===== src/rtl/tri_solve_block.sv =====
// Triangular solver: forward substitution L*y = b using shared external multiplier and divider.
// Optional macro TRI_SOLVE_TRANSPOSE_EN adds the trans input for backward substitution on L^T.
module tri_solve_block #(
    parameter int N        = 6,
    parameter int W        = 36,
    parameter int MULT_LAT = 2,
    parameter int DIV_LAT  = 4
) (
    input  logic         clk,
    input  logic         rst,
    input  logic         en,
    input  logic         start,
`ifdef TRI_SOLVE_TRANSPOSE_EN
    input  logic         trans,
`endif
    input  logic         l_we,
    input  logic [2:0]   l_row,
    input  logic [2:0]   l_col,
    input  logic [W-1:0] l_data,
    input  logic         b_we,
    input  logic [2:0]   b_addr,
    input  logic [W-1:0] b_data,
    input  logic [2:0]   y_addr,
    output logic [W-1:0] y_data,
    output logic         busy,
    output logic         done,
    output logic         err,
    output logic [W-1:0] mult_dataa,
    output logic [W-1:0] mult_datab,
    input  logic [W-1:0] mult_result,
    output logic [W-1:0] div_dividend,
    output logic [W-1:0] div_divisor,
    input  logic [W-1:0] div_quotient
);

    localparam int CW = $clog2((MULT_LAT > DIV_LAT ? MULT_LAT : DIV_LAT) + 1);

    localparam logic [2:0] S_IDLE  = 3'd0;
    localparam logic [2:0] S_ROW   = 3'd1;
    localparam logic [2:0] S_MUL   = 3'd2;
    localparam logic [2:0] S_MWAIT = 3'd3;
    localparam logic [2:0] S_DIV   = 3'd4;
    localparam logic [2:0] S_DWAIT = 3'd5;
    localparam logic [2:0] S_WB    = 3'd6;
    localparam logic [2:0] S_FIN   = 3'd7;

    logic [2:0]    state_q, state_d;
    logic [2:0]    row_q, row_d;
    logic [2:0]    term_q, term_d;
    logic [CW-1:0] cnt_q, cnt_d;
    logic [W-1:0]  acc_q, acc_d;
    logic          err_q, err_d;
    logic          busy_q, done_q;
    logic [W-1:0]  y_data_q;
    logic          trans_q;
    logic          y_we;

    logic [W-1:0]  l_mem [N][N];
    logic [W-1:0]  b_mem [N];
    logic [W-1:0]  y_q   [N];

    logic [2:0]    row_i, col_i;
    logic [W-1:0]  coef, diag;
    logic          in_mul, in_div;

    // Step row_q always has row_q terms; transposed mode walks rows and columns from the bottom.
    assign row_i = trans_q ? 3'(N - 1) - row_q  : row_q;
    assign col_i = trans_q ? 3'(N - 1) - term_q : term_q;
    assign coef  = trans_q ? l_mem[col_i][row_i] : l_mem[row_i][col_i];
    assign diag  = l_mem[row_i][row_i];

    assign in_mul = (state_q == S_MUL) || (state_q == S_MWAIT);
    // The quotient is consumed in WB, so the divider operands stay up through it.
    assign in_div = (state_q == S_DIV) || (state_q == S_DWAIT) || (state_q == S_WB);

    assign mult_dataa   = in_mul ? coef        : '0;
    assign mult_datab   = in_mul ? y_q[col_i]  : '0;
    assign div_dividend = in_div ? acc_q       : '0;
    assign div_divisor  = in_div ? diag        : '0;

    assign y_data = y_data_q;
    assign busy   = busy_q;
    assign done   = done_q;
    assign err    = err_q;

    always_comb begin
        // NOTE: every signal assigned here gets a default first so no latch is inferred.
        state_d = state_q;
        row_d   = row_q;
        term_d  = term_q;
        cnt_d   = cnt_q;
        acc_d   = acc_q;
        err_d   = err_q;
        y_we    = 1'b0;
        case (state_q)
            S_IDLE: begin
                if (start) begin
                    state_d = S_ROW;
                    row_d   = '0;
                    err_d   = 1'b0;
                end
            end
            S_ROW: begin
                acc_d   = b_mem[row_i];
                term_d  = '0;
                state_d = (row_q != 3'd0) ? S_MUL : S_DIV;
            end
            S_MUL: begin
                state_d = S_MWAIT;
                cnt_d   = CW'(MULT_LAT - 1);
            end
            S_MWAIT: begin
                if (cnt_q == '0) begin
                    acc_d   = acc_q - mult_result;
                    term_d  = term_q + 3'd1;
                    state_d = ((term_q + 3'd1) < row_q) ? S_MUL : S_DIV;
                end else begin
                    cnt_d = cnt_q - CW'(1);
                end
            end
            S_DIV: begin
                if (diag == '0) err_d = 1'b1;
                if (DIV_LAT > 1) begin
                    state_d = S_DWAIT;
                    cnt_d   = CW'(DIV_LAT - 2);
                end else begin
                    state_d = S_WB;
                end
            end
            S_DWAIT: begin
                if (cnt_q == '0) state_d = S_WB;
                else             cnt_d   = cnt_q - CW'(1);
            end
            S_WB: begin
                y_we = 1'b1;
                if (row_q == 3'(N - 1)) begin
                    state_d = S_FIN;
                end else begin
                    row_d   = row_q + 3'd1;
                    state_d = S_ROW;
                end
            end
            default: state_d = S_IDLE;
        endcase
    end

    always_ff @(posedge clk) begin
        // NOTE: state registers use non-blocking assignments so every flop samples pre-edge values.
        if (rst) begin
            state_q  <= S_IDLE;
            row_q    <= '0;
            term_q   <= '0;
            cnt_q    <= '0;
            acc_q    <= '0;
            err_q    <= 1'b0;
            busy_q   <= 1'b0;
            done_q   <= 1'b0;
            y_data_q <= '0;
            for (int k = 0; k < N; k++) y_q[k] <= '0;
        end else if (en) begin
            state_q  <= state_d;
            row_q    <= row_d;
            term_q   <= term_d;
            cnt_q    <= cnt_d;
            acc_q    <= acc_d;
            err_q    <= err_d;
            busy_q   <= (state_d != S_IDLE);
            done_q   <= (state_d == S_FIN);
            if (y_we) y_q[row_i] <= div_quotient;
            y_data_q <= (int'(y_addr) < N) ? y_q[y_addr] : '0;
        end
    end

    // NOTE: coefficient and RHS storage is deliberately not reset so a reset keeps the loaded system.
    always_ff @(posedge clk) begin
        if (!rst && en && state_q == S_IDLE) begin
            if (l_we && int'(l_row) < N && int'(l_col) < N) l_mem[l_row][l_col] <= l_data;
            if (b_we && int'(b_addr) < N) b_mem[b_addr] <= b_data;
        end
    end

`ifdef TRI_SOLVE_TRANSPOSE_EN
    always_ff @(posedge clk) begin
        if (rst)                                     trans_q <= 1'b0;
        else if (en && state_q == S_IDLE && start)   trans_q <= trans;
    end
`else
    assign trans_q = 1'b0;
`endif

endmodule


===== config.mk =====
export PLATFORM = asap7
export DESIGN_NAME = tri_solve_block
export DESIGN_NICKNAME = d
export VERILOG_FILES = /design/src/rtl/tri_solve_block.sv
export SDC_FILE = /design/constraint.sdc
export NUM_CORES = 2
export LEC_CHECK = 0
export BUFFER_PORTS_ARGS = -buffer_cell BUFx2_ASAP7_75t_R
export CORE_MARGIN = 1
export CORE_UTILIZATION = 35
export CORNER = BC
export CTS_CLUSTER_DIAMETER = 25
export DETAILED_ROUTE_END_ITERATION = 8
export PLACE_DENSITY_LB_ADDON = 0.08
export SYNTH_ARGS = -nofsm -noshare
export SYNTH_HDL_FRONTEND = slang
export SYNTH_SLANG_ARGS = --single-unit

===== constraint.sdc =====
# times in ps, capacitances in fF
create_clock -name clk -period 905 [get_ports clk]
set_input_delay 181 -clock clk [delete_from_list [all_inputs] [get_ports clk]]
set_output_delay 181 -clock clk [all_outputs]
set_load 2 [all_outputs]

==> qor.txt <==
failing checks - slew limit
Routed Antenna Nets - 0
filler cell count - 18,690
Antenna Cells - 0
Pleak - 1.01 µW
Iteration-0 DRC Markers - 1,954
worst-path fanout max - 109
worst slew pin tran - 337 ps
Mapped Area - 0.00138 mm²
area of the core - 0.00393 mm²
Fin Clk Skew - 13.6 ps
FP Rows - 232
max-cap viol count - 0
pwr/cell area - 5390 mW/mm²
# IOs - 345
worst hold path class - flop to flop
Clock Latency Late Sink - 103 ps
Setup CP Type - flop to output port
TritonCTS clock tree - built
syn avg cell area - 0.122 µm²
endpoints failing hold - 0
Die ar. - 0.00420 mm²
Cells after Synth - 11,331
most frequent cells in the layout - AO21x1, DFFHQNx1, NOR2x1, OA211x2, INVx1
fin crit share - 0.865
clk sinks - 1,893
M3 WL post-DR - 20,500 µm
status - finished, violations left
DP Worst Slack - 242 ps
syn nets - 11,494
global-route wire length before repair - 59,500 µm
crit start category - flop
Fin Setup TNS - 0 ps
RSZ-0062 raised after global routing - no
most common cell after layout, fill and taps aside - AO21x1
CP Data Required Time - 724 ps
Die H - 64.8 µm
routed len/inst - 3.73 µm
Max Clk Rate - 1280 MHz
grt total ovfl - 0
vias in the first global route - 85,141
final worst setup slack - 122 ps
M4 WL - 3520 µm
Buffers on Ports - 344
hold buffers post-CTS - 0
via count - 99,707
Num CTS Buffers - 111
distinct cell type count after synthesis - 42
P&R area growth vs syn - 3.49%
minimum clock period - 783 ps
Initial Utilization - 0.351
drt via density - 8.56
fin. max-slew vios - 35
CP endpoint kind - output port
maximum vdd drop - 0.00259 V
dpl hpwl - 25,200 µm
synthesized flop and latch total - 1,893
share of layout cells above drive strength 1 - 0.245
Primary FF master, synth - DFFHQNx1
warnings from Yosys - 1
Die Width - 64.8 µm
clock buffer depth - 4
cts repair resizes - 0
largest net degree at the start of global routing - 128
# DRC - 0
Root Buffer - BUFx16f
WL M2 - 18,400 µm
First-pass DRT Iterations - 4
Final setup viols - 0
global placement routability congestion - 0.572
register area share after synthesis - 0.399
Total GRT Usage - 0.119
post-layout util - 0.364
CTS clk-pin slew, worst paths - 16 ps
Rel. slew slack - -0.0545
Post-CTS Setup Inserts - 0
NumNets Final - 11,033
drt total wl - 43,400 µm
H-tree levels - 3
CP arrival - 602 ps
Async SR Flop Fraction - 0
[layout make-up]
class | count | area (µm²) | area share
timing repair buffer | 490 | 40.6 | 0.0284
tap | 698 | 20.4 | 0.0142
multi-input combinational | 7532 | 716 | 0.501
inverter | 842 | 37.1 | 0.0259
clock buffer | 163 | 60.1 | 0.0420
clock inverter | 36 | 4.02 | 0.00281
sequential | 1893 | 552 | 0.386
[critical path, stage by stage (launching register included)]
cell	delay (ps)
DFFHQNx3	95
INVx6	62
BUFx6f	56
OA211x2	54
AO21x1	17
AO21x1	19
OR2x2	18
OA211x2	25
AO21x1	17
AO21x1	30
AND2x2	23
BUFx2	17
[Yosys cell counts (45+ instances only)]
master	n	area, µm²
AO32x1	64	7.46
OA21x2	384	39.2
OR2x2	295	25.8
DFFHQNx1	1893	552
OAI21x1	227	26.5
AO21x1	2371	207
XOR2x2	48	7.70
BUFx2	1018	74.2
NAND2x1	772	67.5
AND2x2	249	21.8
OA211x2	895	104
NOR2x1	1738	152
OR3x1	235	20.6
AOI21x1	45	5.25
INVx1	840	36.7
[power breakdown]
| group | internal (µW) | switching (µW) | total (µW) |
|---|---|---|---|
| clock network | 2020 | 1260 | 3270 |
| logic | 461 | 370 | 831 |
| registers | 3460 | 142 | 3600 |
[through the flow]
stage	std cells	power, µW	instance area [µm²]	hold WS, ps
final	11654	7700	1430	41.6
after global routing	11654	7870	1430	43.3
after CTS	11654	7740	1430	41.5
after detailed placement	11455	4540	1370	41.1
after global placement	11455	4540	1370	41.2
after floorplan	11331	4410	1380	39.8
[cells by family after synthesis]
kind of cell | Yosys count | synth area share
xor+xnor | 70 | 0.00812
compound gates | 4071 | 0.293
flops | 1893 | 0.399
simple gates | 3356 | 0.213
buf+inv | 1906 | 0.0835
fa+ha+maj | 35 | 0.00338
[flip-flops by register name, summed over array words and instances (netlist names), named ones only]
| name | flops |
|---|---|
| acc_q | 36 |
| b_mem | 216 |
| busy | 1 |
| cnt_q | 3 |
| done | 1 |
| err | 1 |
| l_mem | 1296 |
| row_q | 3 |
| state_q | 3 |
| term_q | 3 |
| y_data | 36 |
| y_q | 288 |
[routing by layer]
metal / global-route usage / vias to the layer above / share of wire
M1: - / 36856 / -
M2: 0.291 / 57305 / 0.42
M3: 0.241 / 5086 / 0.47
M4: 0.0268 / 456 / 0.081
M5: 0.0183 / 4 / 0.023
M6: 0 / 0 / 0.00018
M7: 0 / - / 0
[path summary, 6_finish.rpt]
check                start               to  slack (ps)  cells after the start
setup / recovery      flop  div_divisor[19]         122                     11
hold reg to reg   cnt_q[2]         cnt_q[2]          42                      2
setup reg to reg      flop              err         282                     12
hold / removal    cnt_q[2]         cnt_q[2]          42                      2
Power figures use the tool's default switching activity.
